**src/rtl/noc_pkg.sv**
```systemverilog
// ---------------------------------------------------------------------------
// noc_pkg: shared NoC return-channel definitions.
//   Frame codes, length-byte constants, transmitter FSM states, the
//   response-header payload, and byte-formatting helpers.
// ---------------------------------------------------------------------------
package noc_pkg;

  // Frame codes occupy DataR[7:5]; the low five bits are always zero.
  localparam logic [2:0] NOC_IDLE       = 3'b000;
  localparam logic [2:0] NOC_READ       = 3'b001;
  localparam logic [2:0] NOC_READ_RESP  = 3'b010;
  localparam logic [2:0] NOC_WRITE      = 3'b011;
  localparam logic [2:0] NOC_WRITE_RESP = 3'b100;

  // Length byte of a read response is the data byte count.
  localparam logic [7:0] LEN_BYTE_1 = 8'h04;
  localparam logic [7:0] LEN_BYTE_2 = 8'h08;
  localparam logic [7:0] LEN_BYTE_3 = 8'h0C;

  typedef enum logic [2:0] {
    ST_IDLE,
    ST_FRAME,
    ST_RID,
    ST_LEN,
    ST_DATA,
    ST_END_CHK
  } tx_state_t;

  // Queued response request; len is already coerced to 1..3.
  typedef struct packed {
    logic       wr;
    logic [7:0] id;
    logic [1:0] len;
  } resp_hdr_t;

  function automatic logic [7:0] frame_byte(input logic [2:0] code);
    return {code, 5'b00000};
  endfunction

  function automatic logic [7:0] len_byte(input logic [1:0] len);
    case (len)
      2'd2:    return LEN_BYTE_2;
      2'd3:    return LEN_BYTE_3;
      default: return LEN_BYTE_1;
    endcase
  endfunction

  // Byte idx of a word, byte 0 = [7:0].
  function automatic logic [7:0] word_byte(input logic [31:0] w, input logic [1:0] idx);
    return w[{idx, 3'b000} +: 8];
  endfunction

endpackage

```
**src/rtl/noc_sync_fifo.sv**
```systemverilog
// ---------------------------------------------------------------------------
// noc_sync_fifo: single-clock FIFO with occupancy count.
//   clk, rst   : clock, asynchronous active-high reset (empties the FIFO)
//   i_push     : write request, ignored (dropped) while full
//   i_wdata    : write data
//   i_pop      : read request, ignored while empty
//   o_rdata    : head entry (valid while o_count != 0)
//   o_full     : DEPTH entries held
//   o_count    : entries held, 0..DEPTH
// ---------------------------------------------------------------------------
module noc_sync_fifo #(
  parameter int unsigned WIDTH = 8,
  parameter int unsigned DEPTH = 4
) (
  input  logic                     clk,
  input  logic                     rst,
  input  logic                     i_push,
  input  logic [WIDTH-1:0]         i_wdata,
  input  logic                     i_pop,
  output logic [WIDTH-1:0]         o_rdata,
  output logic                     o_full,
  output logic [$clog2(DEPTH):0]   o_count
);

  localparam int unsigned AW = $clog2(DEPTH);
  localparam int unsigned CW = AW + 1;

  logic [WIDTH-1:0] r_mem [DEPTH];
  logic [AW-1:0]    r_wr_ptr;
  logic [AW-1:0]    r_rd_ptr;
  logic [CW-1:0]    r_count;
  logic             w_push_ok;
  logic             w_pop_ok;

  // A push while full is dropped even if a pop happens in the same cycle.
  assign o_full    = (r_count == CW'(DEPTH));
  assign w_push_ok = i_push && !o_full;
  assign w_pop_ok  = i_pop && (r_count != '0);
  assign o_rdata   = r_mem[r_rd_ptr];
  assign o_count   = r_count;

  // Storage needs no reset; the pointers define validity.
  always_ff @(posedge clk) begin
    if (w_push_ok) r_mem[r_wr_ptr] <= i_wdata;
  end

  // Pointers wrap naturally at the power-of-two depth.
  always_ff @(posedge clk or posedge rst) begin
    if (rst) begin
      r_wr_ptr <= '0;
      r_rd_ptr <= '0;
      r_count  <= '0;
    end else begin
      if (w_push_ok) r_wr_ptr <= r_wr_ptr + AW'(1);
      if (w_pop_ok)  r_rd_ptr <= r_rd_ptr + AW'(1);
      case ({w_push_ok, w_pop_ok})
        2'b10:   r_count <= r_count + CW'(1);
        2'b01:   r_count <= r_count - CW'(1);
        default: r_count <= r_count;
      endcase
    end
  end

endmodule

```
**src/rtl/noc_resp_tx.sv**
```systemverilog
// ---------------------------------------------------------------------------
// noc_resp_tx: serializes queued read/write responses onto CmdR/DataR.
//   clk, rst     : clock, asynchronous active-high reset
//   req_valid/req_ready/req_wr/req_id/req_len : response header push
//   rdata_valid/rdata/rdata_full              : read-data word push
//   CmdR, DataR  : registered return channel (idle = 1 / 8'h00)
//   busy         : a packet byte is on the channel
//   ovf          : sticky, a word was dropped because the word FIFO was full
// ---------------------------------------------------------------------------
module noc_resp_tx
  import noc_pkg::*;
#(
  parameter int unsigned HDR_DEPTH  = 4,
  parameter int unsigned DATA_DEPTH = 8
) (
  input  logic        clk,
  input  logic        rst,
  input  logic        req_valid,
  output logic        req_ready,
  input  logic        req_wr,
  input  logic [7:0]  req_id,
  input  logic [1:0]  req_len,
  input  logic        rdata_valid,
  input  logic [31:0] rdata,
  output logic        rdata_full,
  output logic        CmdR,
  output logic [7:0]  DataR,
  output logic        busy,
  output logic        ovf
);

  localparam int unsigned HW  = $bits(resp_hdr_t);
  localparam int unsigned HCW = $clog2(HDR_DEPTH) + 1;
  localparam int unsigned DCW = $clog2(DATA_DEPTH) + 1;

  resp_hdr_t        w_hdr_in;
  resp_hdr_t        w_head;
  logic [HW-1:0]    w_hdr_rdata;
  logic [HCW-1:0]   w_hdr_cnt;
  logic             w_hdr_full;
  logic [31:0]      w_word;
  logic [DCW-1:0]   w_word_cnt;
  logic             w_word_full;

  tx_state_t        r_state;
  logic             r_cmdr;
  logic [7:0]       r_datar;
  logic             r_busy;
  logic             r_ovf;
  logic             r_wr;
  logic [7:0]       r_id;
  logic [1:0]       r_len;
  logic [3:0]       r_byte_cnt;

  logic             w_eligible;
  logic             w_last;
  logic [3:0]       w_next_idx;
  logic             w_pkt_end;
  logic             w_start;
  logic             w_word_pop;

  // Header capture; a zero length is treated as one word.
  always_comb begin
    w_hdr_in     = '0;
    w_hdr_in.wr  = req_wr;
    w_hdr_in.id  = req_id;
    w_hdr_in.len = (req_len == 2'd0) ? 2'd1 : req_len;
  end

  assign w_head = resp_hdr_t'(w_hdr_rdata);

  noc_sync_fifo #(.WIDTH(HW), .DEPTH(HDR_DEPTH)) u_hdr_fifo (
    .clk     (clk),
    .rst     (rst),
    .i_push  (req_valid),
    .i_wdata (w_hdr_in),
    .i_pop   (w_start),
    .o_rdata (w_hdr_rdata),
    .o_full  (w_hdr_full),
    .o_count (w_hdr_cnt)
  );

  noc_sync_fifo #(.WIDTH(32), .DEPTH(DATA_DEPTH)) u_word_fifo (
    .clk     (clk),
    .rst     (rst),
    .i_push  (rdata_valid),
    .i_wdata (rdata),
    .i_pop   (w_word_pop),
    .o_rdata (w_word),
    .o_full  (w_word_full),
    .o_count (w_word_cnt)
  );

  // A packet may start only once all of its data words are queued.
  always_comb begin
    w_eligible = 1'b0;
    if (w_hdr_cnt != '0) w_eligible = w_head.wr || (w_word_cnt >= DCW'(w_head.len));
  end

  // The end-of-packet check resolves in the last byte's cycle so that a
  // following packet's frame byte comes out with no idle gap.
  assign w_last     = (r_byte_cnt == 4'({r_len, 2'b00} - 4'd1));
  assign w_next_idx = r_byte_cnt + 4'd1;
  assign w_pkt_end  = ((r_state == ST_RID) && r_wr) ||
                      ((r_state == ST_DATA) && w_last) ||
                      (r_state == ST_END_CHK);
  assign w_start    = w_eligible && ((r_state == ST_IDLE) || w_pkt_end);
  // Pop a word as its byte 3 is loaded; the next load then sees the next word.
  assign w_word_pop = (r_state == ST_DATA) && !w_last && (w_next_idx[1:0] == 2'd3);

  // Transmit FSM; the state names the byte currently on the channel.
  always_ff @(posedge clk or posedge rst) begin
    if (rst) begin
      r_state    <= ST_IDLE;
      r_cmdr     <= 1'b1;
      r_datar    <= frame_byte(NOC_IDLE);
      r_busy     <= 1'b0;
      r_ovf      <= 1'b0;
      r_wr       <= 1'b0;
      r_id       <= '0;
      r_len      <= 2'd1;
      r_byte_cnt <= '0;
    end else begin
      if (rdata_valid && w_word_full) r_ovf <= 1'b1;
      if (w_start) begin
        r_state <= ST_FRAME;
        r_cmdr  <= 1'b1;
        r_datar <= frame_byte(w_head.wr ? NOC_WRITE_RESP : NOC_READ_RESP);
        r_busy  <= 1'b1;
        r_wr    <= w_head.wr;
        r_id    <= w_head.id;
        r_len   <= w_head.len;
      end else if (w_pkt_end) begin
        r_state <= ST_IDLE;
        r_cmdr  <= 1'b1;
        r_datar <= frame_byte(NOC_IDLE);
        r_busy  <= 1'b0;
      end else begin
        case (r_state)
          ST_FRAME: begin
            r_state <= ST_RID;
            r_cmdr  <= 1'b0;
            r_datar <= r_id;
          end
          ST_RID: begin
            r_state <= ST_LEN;
            r_datar <= len_byte(r_len);
          end
          ST_LEN: begin
            r_state    <= ST_DATA;
            r_byte_cnt <= '0;
            r_datar    <= word_byte(w_word, 2'd0);
          end
          ST_DATA: begin
            r_byte_cnt <= w_next_idx;
            r_datar    <= word_byte(w_word, w_next_idx[1:0]);
          end
          default: begin
          end
        endcase
      end
    end
  end

  assign req_ready  = !w_hdr_full;
  assign rdata_full = w_word_full;
  assign CmdR       = r_cmdr;
  assign DataR      = r_datar;
  assign busy       = r_busy;
  assign ovf        = r_ovf;

endmodule

```
**config.mk**
```make
export PLATFORM = ihp-sg13g2
export DESIGN_NAME = noc_resp_tx
export DESIGN_NICKNAME = d
export VERILOG_FILES = /design/src/rtl/noc_pkg.sv /design/src/rtl/noc_sync_fifo.sv /design/src/rtl/noc_resp_tx.sv
export SDC_FILE = /design/constraint.sdc
export NUM_CORES = 1
export LEC_CHECK = 0
export ABC_AREA = 1
export BUFFER_PORTS_ARGS = -buffer_cell sg13g2_buf_2
export CAP_MARGIN = 20
export CORE_MARGIN = 20
export CORE_UTILIZATION = 65
export DETAILED_ROUTE_END_ITERATION = 16
export MAX_ROUTING_LAYER = Metal4
export PLACE_DENSITY = 0.87
export SYNTH_ARGS = -nofsm -noshare
export SYNTH_HDL_FRONTEND = slang
export SYNTH_SLANG_ARGS = --single-unit
```
**constraint.sdc**
```tcl
create_clock -name clk -period 3.6 [get_ports clk]
set_clock_uncertainty 0.15 [all_clocks]
set_input_delay 0.18 -clock clk [delete_from_list [all_inputs] [get_ports clk]]
set_output_delay 0.18 -clock clk [all_outputs]
set_load 0.02 [all_outputs]
```
==> results of run 1 <==
## power groups by stage
stage | clock network (mW) | logic [mW] | registers (mW)
finish | 3.27 | 3.70 | 8.25
global route | 3.41 | 4.12 | 8.36
CTS | 3.27 | 3.63 | 8.24
detailed placement | 0 | 3.55 | 8.26
global placement | 0 | 3.36 | 8.21
floorplan | 0 | 2.75 | 8.02
## kinds of logic after synthesis
logic type / synth area share (%)
compound gates: 14.4
xor+xnor: 0.831
buf+inv: 6.55
flops: 57.1
mux: 0.611
other cells: 0.0244
simple gates: 20.5
## per-layer routing
metal | routed length, um | up-vias
Metal5 | 0 | -
Metal4 | 3850 | 0
Metal3 | 26000 | 698
Metal2 | 30800 | 6411
Metal1 | - | 7015
## worst max-delay path: cells and delay by family, from the launching register on
family,cells,cell delay (ns)
simple gates,8,0.77
buf+inv,5,0.98
compound gates,1,0.05
flops,1,0.25
## worst max path at each step
| stage | endpoint | startpoint | slack, ns |
|---|---|---|---|
| floorplan | r_len[1] | r_state[0] | 2.22 |
| global placement | DataR[3] | u_word_fifo.r_rd_ptr[1] | 1.47 |
| detailed placement | DataR[3] | u_word_fifo.r_rd_ptr[1] | 1.39 |
| CTS | DataR[5] | u_word_fifo.r_rd_ptr[1] | 1.36 |
| global route | DataR[3] | u_word_fifo.r_rd_ptr[1] | 1.15 |
| finish | DataR[3] | u_word_fifo.r_rd_ptr[1] | 1.26 |
## synth_stat cells, types with 6 or more instances
library cell     instances  area share [%]
sg13g2_a21oi_1         113             3.5
sg13g2_a22oi_1          28             1.0
sg13g2_buf_1            31            0.76
sg13g2_buf_2            60             1.8
sg13g2_buf_4            16            0.78
sg13g2_buf_8            13             1.0
sg13g2_dfrbpq_1        346              57
sg13g2_inv_1           111             2.0
sg13g2_mux2_1           10            0.61
sg13g2_nand2_1         386             9.4
sg13g2_nand2b_1        101             3.1
sg13g2_nand3_1         158             4.8
sg13g2_nor2_1           82             2.0
sg13g2_nor2b_1          10            0.31
sg13g2_nor3_1            6            0.18
sg13g2_o21ai_1         317             9.7
sg13g2_xnor2_1          16            0.78
## state kept, by name, summed over array words and instances, names as in the netlist, 3 cells and up
| register | count |
|---|---|
| DataR | 8 |
| u_hdr_fifo.r_mem | 44 |
| r_state | 3 |
| u_hdr_fifo.o_count | 3 |
| r_byte_cnt | 4 |
| r_id | 8 |
| u_word_fifo.r_rd_ptr | 3 |
| u_word_fifo.r_wr_ptr | 3 |
| u_word_fifo.r_mem | 256 |
| u_word_fifo.o_count | 4 |
## area by class of cell
type                       instances  area, um2
tie                              300       2180
multi-input combinational       1251      10800
inverter                         115        637
fill                            1759       9440
sequential                       346      17000
timing repair buffer             242       1970
clock buffer                      58       2430
## through the flow
step	hold WS, ns	total power, mW	area (um2)	std cells
CTS	0.00254	15.1	35000	2312
global placement	0.122	11.6	32300	2242
detailed placement	0.129	11.8	32300	2242
floorplan	0.115	10.8	31900	2132
finish	0.0332	15.2	35000	2312
global route	0.0126	15.9	35000	2312
==> metrics.txt, run 1 <==
# TYPE chip_impl_metric gauge
chip_impl_metric{name="die_height",unit="um"} 254
chip_impl_info{name="grt_busiest_layer",value="Metal2"} 1
chip_impl_info{name="cp_common_cell",value="sg13g2_nand2_1"} 1
chip_impl_metric{name="fin_util",unit="%"} 78.7
chip_impl_metric{name="ratio_of_cells_with_drive_above_1_in_the_final_layout",unit="%"} 5.71
chip_impl_metric{name="synth-seq-area-share",unit="%"} 57.1
chip_impl_metric{name="min_path_cells",unit=""} 3
chip_impl_info{name="tritoncts",value="built"} 1
chip_impl_metric{name="clock_tree.buffer_depth",unit=""} 3
chip_impl_metric{name="drt_drc_violations_left",unit=""} 0
chip_impl_metric{name="comb_power_share",unit="%"} 24.3
chip_impl_metric{name="numClockSinks",unit=""} 346
chip_impl_info{name="worst_hold_path_type",value="input pin to flop"} 1
chip_impl_metric{name="core.rowCount",unit=""} 55
chip_impl_metric{name="floorplan.io_pins",unit=""} 60
chip_impl_metric{name="min_period",unit="ns"} 2.34
chip_impl_metric{name="detail_route.iter0.violations",unit=""} 1049
chip_impl_info{name="holdPathEnd",value="u_word_fifo.r_mem[5][16]"} 1
chip_impl_metric{name="gp_congestion",unit=""} 0.595
chip_impl_metric{name="via_count_of_the_first_global_routing_pass",unit=""} 14024
chip_impl_metric{name="internal-power",unit="mW"} 11.1
chip_impl_metric{name="cts.clk_slew.worst_paths",unit="ns"} 0.03
chip_impl_metric{name="final_net_count",unit=""} 2356
chip_impl_metric{name="drt.antenna.violating_nets",unit=""} 0
chip_impl_metric{name="r2r_cells",unit=""} 14
chip_impl_metric{name="worst-slew-pin-transition",unit="ns"} 0.550
chip_impl_info{name="worst_path_cell_chain",value="buf_1 > nand2_1 > inv_2 > buf_1 > buf_1 > buf_1 > nand2_1 > nand3_1 > nand3_1 > nand3_1 > nand2_1 > nand2_1 > nand2_1 > o21ai_1"} 1
chip_impl_metric{name="maxSlewViolCount",unit=""} 0
chip_impl_metric{name="switching_power",unit="mW"} 4.09
chip_impl_metric{name="vdd.ir_drop.worst",unit="mV"} 7.54
chip_impl_metric{name="ys_seq_elements",unit=""} 346
chip_impl_info{name="synth_flop_cell",value="sg13g2_dfrbpq_1"} 1
chip_impl_metric{name="cts-resized-gates",unit=""} 0
chip_impl_metric{name="grt_use_total",unit="%"} 16.9
chip_impl_metric{name="drv_cap",unit=""} 0
chip_impl_metric{name="timing.critical_path.fanout_max",unit=""} 8
chip_impl_metric{name="yosysWarnings",unit=""} 1
chip_impl_metric{name="clock_power_share",unit="%"} 21.5
chip_impl_metric{name="initial_antenna_violation_count",unit=""} 0
chip_impl_metric{name="global_route.usage.metal2",unit="%"} 30.8
chip_impl_metric{name="cts.htree.levels",unit=""} 3
chip_impl_info{name="grt_setup_unrepaired",value="no"} 1
chip_impl_metric{name="setup_viol",unit=""} 0
chip_impl_metric{name="routed_wl",unit="mm"} 60.6
chip_impl_metric{name="port_buffer_count",unit=""} 59
chip_impl_metric{name="synth_area_per_cell",unit="um2"} 16.2
chip_impl_metric{name="netlist_area",unit="um2"} 29700
chip_impl_metric{name="initial_core_util",unit="%"} 66.9
chip_impl_metric{name="worst_slack",unit="ns"} 1.26
chip_impl_metric{name="route.detailed.wl_per_inst",unit="um"} 26.2
chip_impl_info{name="outcome",value="completed"} 1
chip_impl_metric{name="total_half_perimeter_wirelength_after_legalization_and_detailed_placement",unit="mm"} 44.7
chip_impl_info{name="commonest_cells_after_routing_fill_and_taps_aside",value="sg13g2_nand2_1, sg13g2_dfrbpq_1, sg13g2_o21ai_1"} 1
chip_impl_metric{name="antenna_cells",unit=""} 0
chip_impl_metric{name="metal4_usage",unit="%"} 0.530
chip_impl_info{name="setup.worst_path.start_class",value="flop"} 1
chip_impl_metric{name="number_of_max_fanout_violations_in_the_final_report",unit=""} 0
chip_impl_metric{name="routed_vias_inst",unit=""} 6.11
chip_impl_metric{name="core_area",unit="um2"} 44400
chip_impl_metric{name="cts.repair_timing.setup_buffer_count",unit=""} 0
chip_impl_metric{name="critical_path_arrival",unit="ns"} 2.36
chip_impl_metric{name="power_per_unit_of_standard_cell_area",unit="nW/um2"} 435
chip_impl_metric{name="areaGrowthSynthToFinish",unit="%"} 17.7
chip_impl_metric{name="gr-total-overflow",unit=""} 0
chip_impl_metric{name="min_period_over_period",unit="%"} 65.1
chip_impl_metric{name="regToRegSetupSlack",unit="ns"} 1.26
chip_impl_metric{name="totalNegativeSetupSlack",unit="ns"} 0
chip_impl_metric{name="power.switching_fraction",unit="%"} 26.9
chip_impl_metric{name="die-area",unit="um2"} 64400
chip_impl_metric{name="first_pass_iters",unit=""} 5
chip_impl_metric{name="post_synth_inst_count",unit=""} 1833
chip_impl_metric{name="total_clock_buffers_created_by_cts",unit=""} 53
chip_impl_metric{name="synth_cell_types",unit=""} 33
chip_impl_info{name="cts_root_buf",value="sg13g2_buf_8"} 1
chip_impl_metric{name="report.final.hold_viol_count",unit=""} 0
chip_impl_metric{name="power.sequential.fraction",unit="%"} 54.2
chip_impl_metric{name="first_pass_grt_wire_length",unit="mm"} 95.4
chip_impl_metric{name="grt_start_max_net_pins",unit=""} 9
chip_impl_metric{name="via_count",unit=""} 14124
chip_impl_metric{name="critical-path-max-stage-delay",unit="ns"} 0.25
chip_impl_metric{name="max_clock_freq",unit="MHz"} 427
chip_impl_metric{name="slew_headroom",unit="%"} 78.1
chip_impl_metric{name="cts_hold_buffers",unit=""} 12
chip_impl_info{name="most_common_cell_after_layout_fill_and_taps_aside",value="sg13g2_nand2_1"} 1
chip_impl_metric{name="chip_width",unit="um"} 254
chip_impl_metric{name="globalRoutemetal3Util",unit="%"} 18.9
chip_impl_info{name="critical_path.reg2reg.endpoint",value="DataR[3]"} 1
chip_impl_metric{name="place_ws",unit="ns"} 1.39
chip_impl_info{name="regToRegStartpoint",value="u_word_fifo.r_rd_ptr[1]"} 1
chip_impl_metric{name="required",unit="ns"} 3.62
chip_impl_metric{name="nWellTaps",unit=""} 0
chip_impl_info{name="cp_slowest_cell",value="sg13g2_dfrbpq_1"} 1
chip_impl_metric{name="leakage",unit="nW"} 836
chip_impl_metric{name="clk-insertion-delay-late",unit="ns"} 0.32
chip_impl_info{name="setup.worst_path.end_class",value="flop"} 1
chip_impl_info{name="hold_path_startpoint",value="rdata[16]"} 1
chip_impl_info{name="worst-setup-path-type",value="flop to flop"} 1
No activity file was read; power rests on OpenSTA's default activity.
==> inputs of run 2 (changes only) <==
--- a/config.mk
+++ b/config.mk
@@ -9,10 +9,10 @@
 export BUFFER_PORTS_ARGS = -buffer_cell sg13g2_buf_2
 export CAP_MARGIN = 20
 export CORE_MARGIN = 20
-export CORE_UTILIZATION = 65
+export CORE_UTILIZATION = 61
 export DETAILED_ROUTE_END_ITERATION = 16
 export MAX_ROUTING_LAYER = Metal4
-export PLACE_DENSITY = 0.87
+export PLACE_DENSITY = 0.82
 export SYNTH_ARGS = -nofsm -noshare
 export SYNTH_HDL_FRONTEND = slang
 export SYNTH_SLANG_ARGS = --single-unit
==> constraint.sdc (replaced) <==
create_clock -name clk -period 2.17 [get_ports clk]
set_clock_uncertainty 0.15 [all_clocks]
set_input_delay 0.1085 -clock clk [delete_from_list [all_inputs] [get_ports clk]]
set_output_delay 0.1085 -clock clk [all_outputs]
set_load 0.02 [all_outputs]
==> run 2 against run 1 <==
Effect of this change: fmax increased by 23%; largest power group unchanged; largest cell class unchanged; routed wire length rose by 1.9%; die area is 5.5% higher.
==> metrics.txt, run 2 (same netlist as run 1, synthesis figures left out) <==
# TYPE chip_impl_metric gauge
chip_impl_info{name="outcome",value="completed"} 1
chip_impl_metric{name="routed_vias_inst",unit=""} 5.99
chip_impl_metric{name="wirelength_metal2",unit="mm"} 31.9
chip_impl_metric{name="total_half_perimeter_wirelength_after_legalization_and_detailed_placement",unit="mm"} 46.2
chip_impl_metric{name="via_count_of_the_first_global_routing_pass",unit=""} 14102
chip_impl_info{name="setup.worst_path.end_class",value="flop"} 1
chip_impl_metric{name="detail_route.iter0.violations",unit=""} 1094
chip_impl_info{name="setup.worst_path.start_class",value="flop"} 1
chip_impl_metric{name="slew_headroom",unit="%"} 75.1
chip_impl_info{name="critPathCapture",value="DataR[7]"} 1
chip_impl_metric{name="drt.antenna.violating_nets",unit=""} 0
chip_impl_metric{name="drv_cap",unit=""} 0
chip_impl_metric{name="regToRegSetupSlack",unit="ns"} 0.26
chip_impl_info{name="regToRegStartpoint",value="u_hdr_fifo.r_rd_ptr[0]"} 1
chip_impl_metric{name="number_of_max_fanout_violations_in_the_final_report",unit=""} 0
chip_impl_metric{name="final_net_count",unit=""} 2422
chip_impl_metric{name="die-area",unit="um2"} 67900
chip_impl_metric{name="vdd.ir_drop.worst",unit="mV"} 13.9
chip_impl_metric{name="ratio_of_cells_with_drive_above_1_in_the_final_layout",unit="%"} 6.85
chip_impl_metric{name="critical_path_arrival",unit="ns"} 1.95
chip_impl_metric{name="clock_tree.buffer_depth",unit=""} 3
chip_impl_info{name="path_delay_family",value="simple AND/OR/NAND/NOR gates"} 1
chip_impl_metric{name="r2r_cells",unit=""} 13
chip_impl_metric{name="gr-total-overflow",unit=""} 0
chip_impl_info{name="cts_root_buf",value="sg13g2_buf_8"} 1
chip_impl_metric{name="initial_antenna_violation_count",unit=""} 0
chip_impl_metric{name="timing.critical_path.fanout_max",unit=""} 8
chip_impl_info{name="worst-setup-path-type",value="flop to flop"} 1
chip_impl_metric{name="min_period",unit="ns"} 1.91
chip_impl_info{name="most_common_cell_after_layout_fill_and_taps_aside",value="sg13g2_nand2_1"} 1
chip_impl_info{name="reg_with_most_ffs",value="u_word_fifo.r_mem"} 1
chip_impl_metric{name="total_clock_buffers_created_by_cts",unit=""} 53
chip_impl_metric{name="first_pass_grt_wire_length",unit="mm"} 96.7
chip_impl_metric{name="maxSlewViolCount",unit=""} 0
chip_impl_metric{name="critical-path-max-stage-delay",unit="ns"} 0.26
chip_impl_metric{name="setup_viol",unit=""} 0
chip_impl_info{name="worst_path_cell_chain",value="buf_1 > inv_2 > nand2_1 > a22oi_1 > nor2_1 > nor2_1 > nand2_1 > nand2_2 > buf_1 > nor2_1 > nand2b_1 > nor2_1 > nor2_1"} 1
chip_impl_metric{name="gp_congestion",unit=""} 0.602
chip_impl_metric{name="floorplan.io_pins",unit=""} 60
chip_impl_info{name="grt_setup_unrepaired",value="no"} 1
chip_impl_metric{name="wl_metal4",unit="mm"} 3.56
chip_impl_metric{name="metal3RoutedLength",unit="mm"} 26.3
chip_impl_metric{name="drt_drc_violations_left",unit=""} 0
chip_impl_metric{name="leakage",unit="nW"} 975
chip_impl_metric{name="die_height",unit="um"} 261
chip_impl_metric{name="final_cells",unit=""} 2378
chip_impl_metric{name="cts.clk_slew.worst_paths",unit="ns"} 0.03
chip_impl_metric{name="routed_wl",unit="mm"} 61.7
chip_impl_metric{name="first_pass_iters",unit=""} 5
chip_impl_metric{name="largest_register_ff_count",unit=""} 256
chip_impl_metric{name="grt_use_total",unit="%"} 16.2
chip_impl_metric{name="worst-slew-pin-transition",unit="ns"} 0.624
chip_impl_info{name="commonest_cells_after_routing_fill_and_taps_aside",value="sg13g2_nand2_1, sg13g2_dfrbpq_1, sg13g2_o21ai_1"} 1
chip_impl_info{name="setup.worst_path.start",value="u_hdr_fifo.r_rd_ptr[0]"} 1
chip_impl_metric{name="clk-insertion-delay-late",unit="ns"} 0.32
chip_impl_metric{name="worst_slack",unit="ns"} 0.261
chip_impl_metric{name="report.final.hold_viol_count",unit=""} 0
chip_impl_metric{name="worst-path-stages",unit=""} 13
chip_impl_info{name="top_regs",value="u_word_fifo.r_mem: 256 flops, u_hdr_fifo.r_mem: 44 flops"} 1
chip_impl_metric{name="areaGrowthSynthToFinish",unit="%"} 20.7
chip_impl_metric{name="numClockSinks",unit=""} 346
chip_impl_metric{name="required",unit="ns"} 2.21
chip_impl_metric{name="antenna_cells",unit=""} 0
chip_impl_metric{name="worst-path-buf-inv",unit=""} 3
chip_impl_metric{name="core_area",unit="um2"} 47500
chip_impl_metric{name="chip_width",unit="um"} 261
chip_impl_metric{name="dp.cells",unit=""} 2271
chip_impl_metric{name="grt_start_max_net_pins",unit=""} 9
chip_impl_metric{name="power_per_unit_of_standard_cell_area",unit="nW/um2"} 709
chip_impl_metric{name="initial_core_util",unit="%"} 62.6
chip_impl_metric{name="max_clock_freq",unit="MHz"} 524
chip_impl_info{name="cp_slowest_cell",value="sg13g2_dfrbpq_1"} 1
chip_impl_metric{name="route.detailed.wl_per_inst",unit="um"} 26.0
chip_impl_metric{name="totalNegativeSetupSlack",unit="ns"} 0
chip_impl_metric{name="nWellTaps",unit=""} 0
chip_impl_metric{name="min_period_over_period",unit="%"} 88.0
chip_impl_info{name="worst_hold_path_type",value="input pin to flop"} 1
chip_impl_metric{name="port_buffer_count",unit=""} 59
chip_impl_info{name="hold_path_startpoint",value="rdata[11]"} 1
chip_impl_info{name="tritoncts",value="built"} 1
chip_impl_metric{name="cts-resized-gates",unit=""} 0
chip_impl_info{name="cp_common_cell",value="sg13g2_nor2_1"} 1
chip_impl_info{name="critical_path.reg2reg.endpoint",value="DataR[7]"} 1
chip_impl_metric{name="via_count",unit=""} 14235
chip_impl_metric{name="core.rowCount",unit=""} 57
chip_impl_metric{name="cts.htree.levels",unit=""} 3
chip_impl_metric{name="place_ws",unit="ns"} 0.239
[run 2: cell count changes in the layout (fill, tap and decap cells not counted)]
| cell | before | now |
|---|---|---|
| sg13g2_dlygate4sd3_1 | 12 | 45 |
| sg13g2_buf_8 | 9 | 10 |
| sg13g2_buf_4 | 0 | 3 |
| sg13g2_buf_1 | 171 | 173 |
| sg13g2_buf_2 | 59 | 86 |
[run 2: power breakdown]
group	switching (mW)	internal (mW)
sequential	1.13	12.6
clock	1.84	3.57
combinational	3.86	2.44
total	6.83	18.6
[run 2: worst register-to-register path, delay by kind of cell (launching register included)]
kind / cells / stage delay (ns)
AO/OA/AOI/OAI: 1 / 0.15
AND/OR/NAND/NOR: 9 / 0.79
flip-flops: 1 / 0.26
buffers and inverters: 3 / 0.43
[run 2: timing repair]
action / CTS / global route
setup buffers: 0 / 4
hold buffers: 45 / 0
endpoints found under the hold margin: 265 / 0
endpoints found under the setup margin: 0 / 1
[run 2: how the worst min path moves through the flow]
stage,depth (start not counted),to,slack (ns)
global route,3,u_word_fifo.r_mem[0][11],0.0002
global placement,1,ovf,0.12
floorplan,2,u_hdr_fifo.r_mem[0][10],0.06
CTS,3,u_word_fifo.r_mem[0][11],0.005
finish,3,u_word_fifo.r_mem[6][11],0.03
detailed placement,1,ovf,0.13
[run 2: area by class of cell]
class / instances / area [um2]
sequential: 346 / 17000
fill: 2004 / 11600
multi-input combinational: 1251 / 10800
timing repair buffer: 308 / 2840
clock buffer: 58 / 2430
tie: 300 / 2180
inverter: 115 / 637
[run 2: layer usage]
layer / vias to the layer above / track usage (%) / part of all wire (%)
Metal1: 7138 / - / -
Metal5: - / - / 0
Metal2: 6536 / 29.7 / 52
Metal3: 561 / 18.1 / 43
Metal4: 0 / 0.449 / 5.8
[run 2: per-stage QoR]
stage / util, % / total power [mW] / hold slack [ns] / instance area [um2]
2_1_floorplan: - / 17.9 / 0.0579 / 31900
3_3_place_gp: 68.8 / 19.4 / 0.122 / 32600
5_1_grt: 75.5 / 26.5 / 0.000152 / 35800
4_1_cts: 75.4 / 25.3 / 0.00530 / 35800
3_5_place_dp: 68.8 / 19.8 / 0.127 / 32600
6_report: 75.5 / 25.4 / 0.0273 / 35800
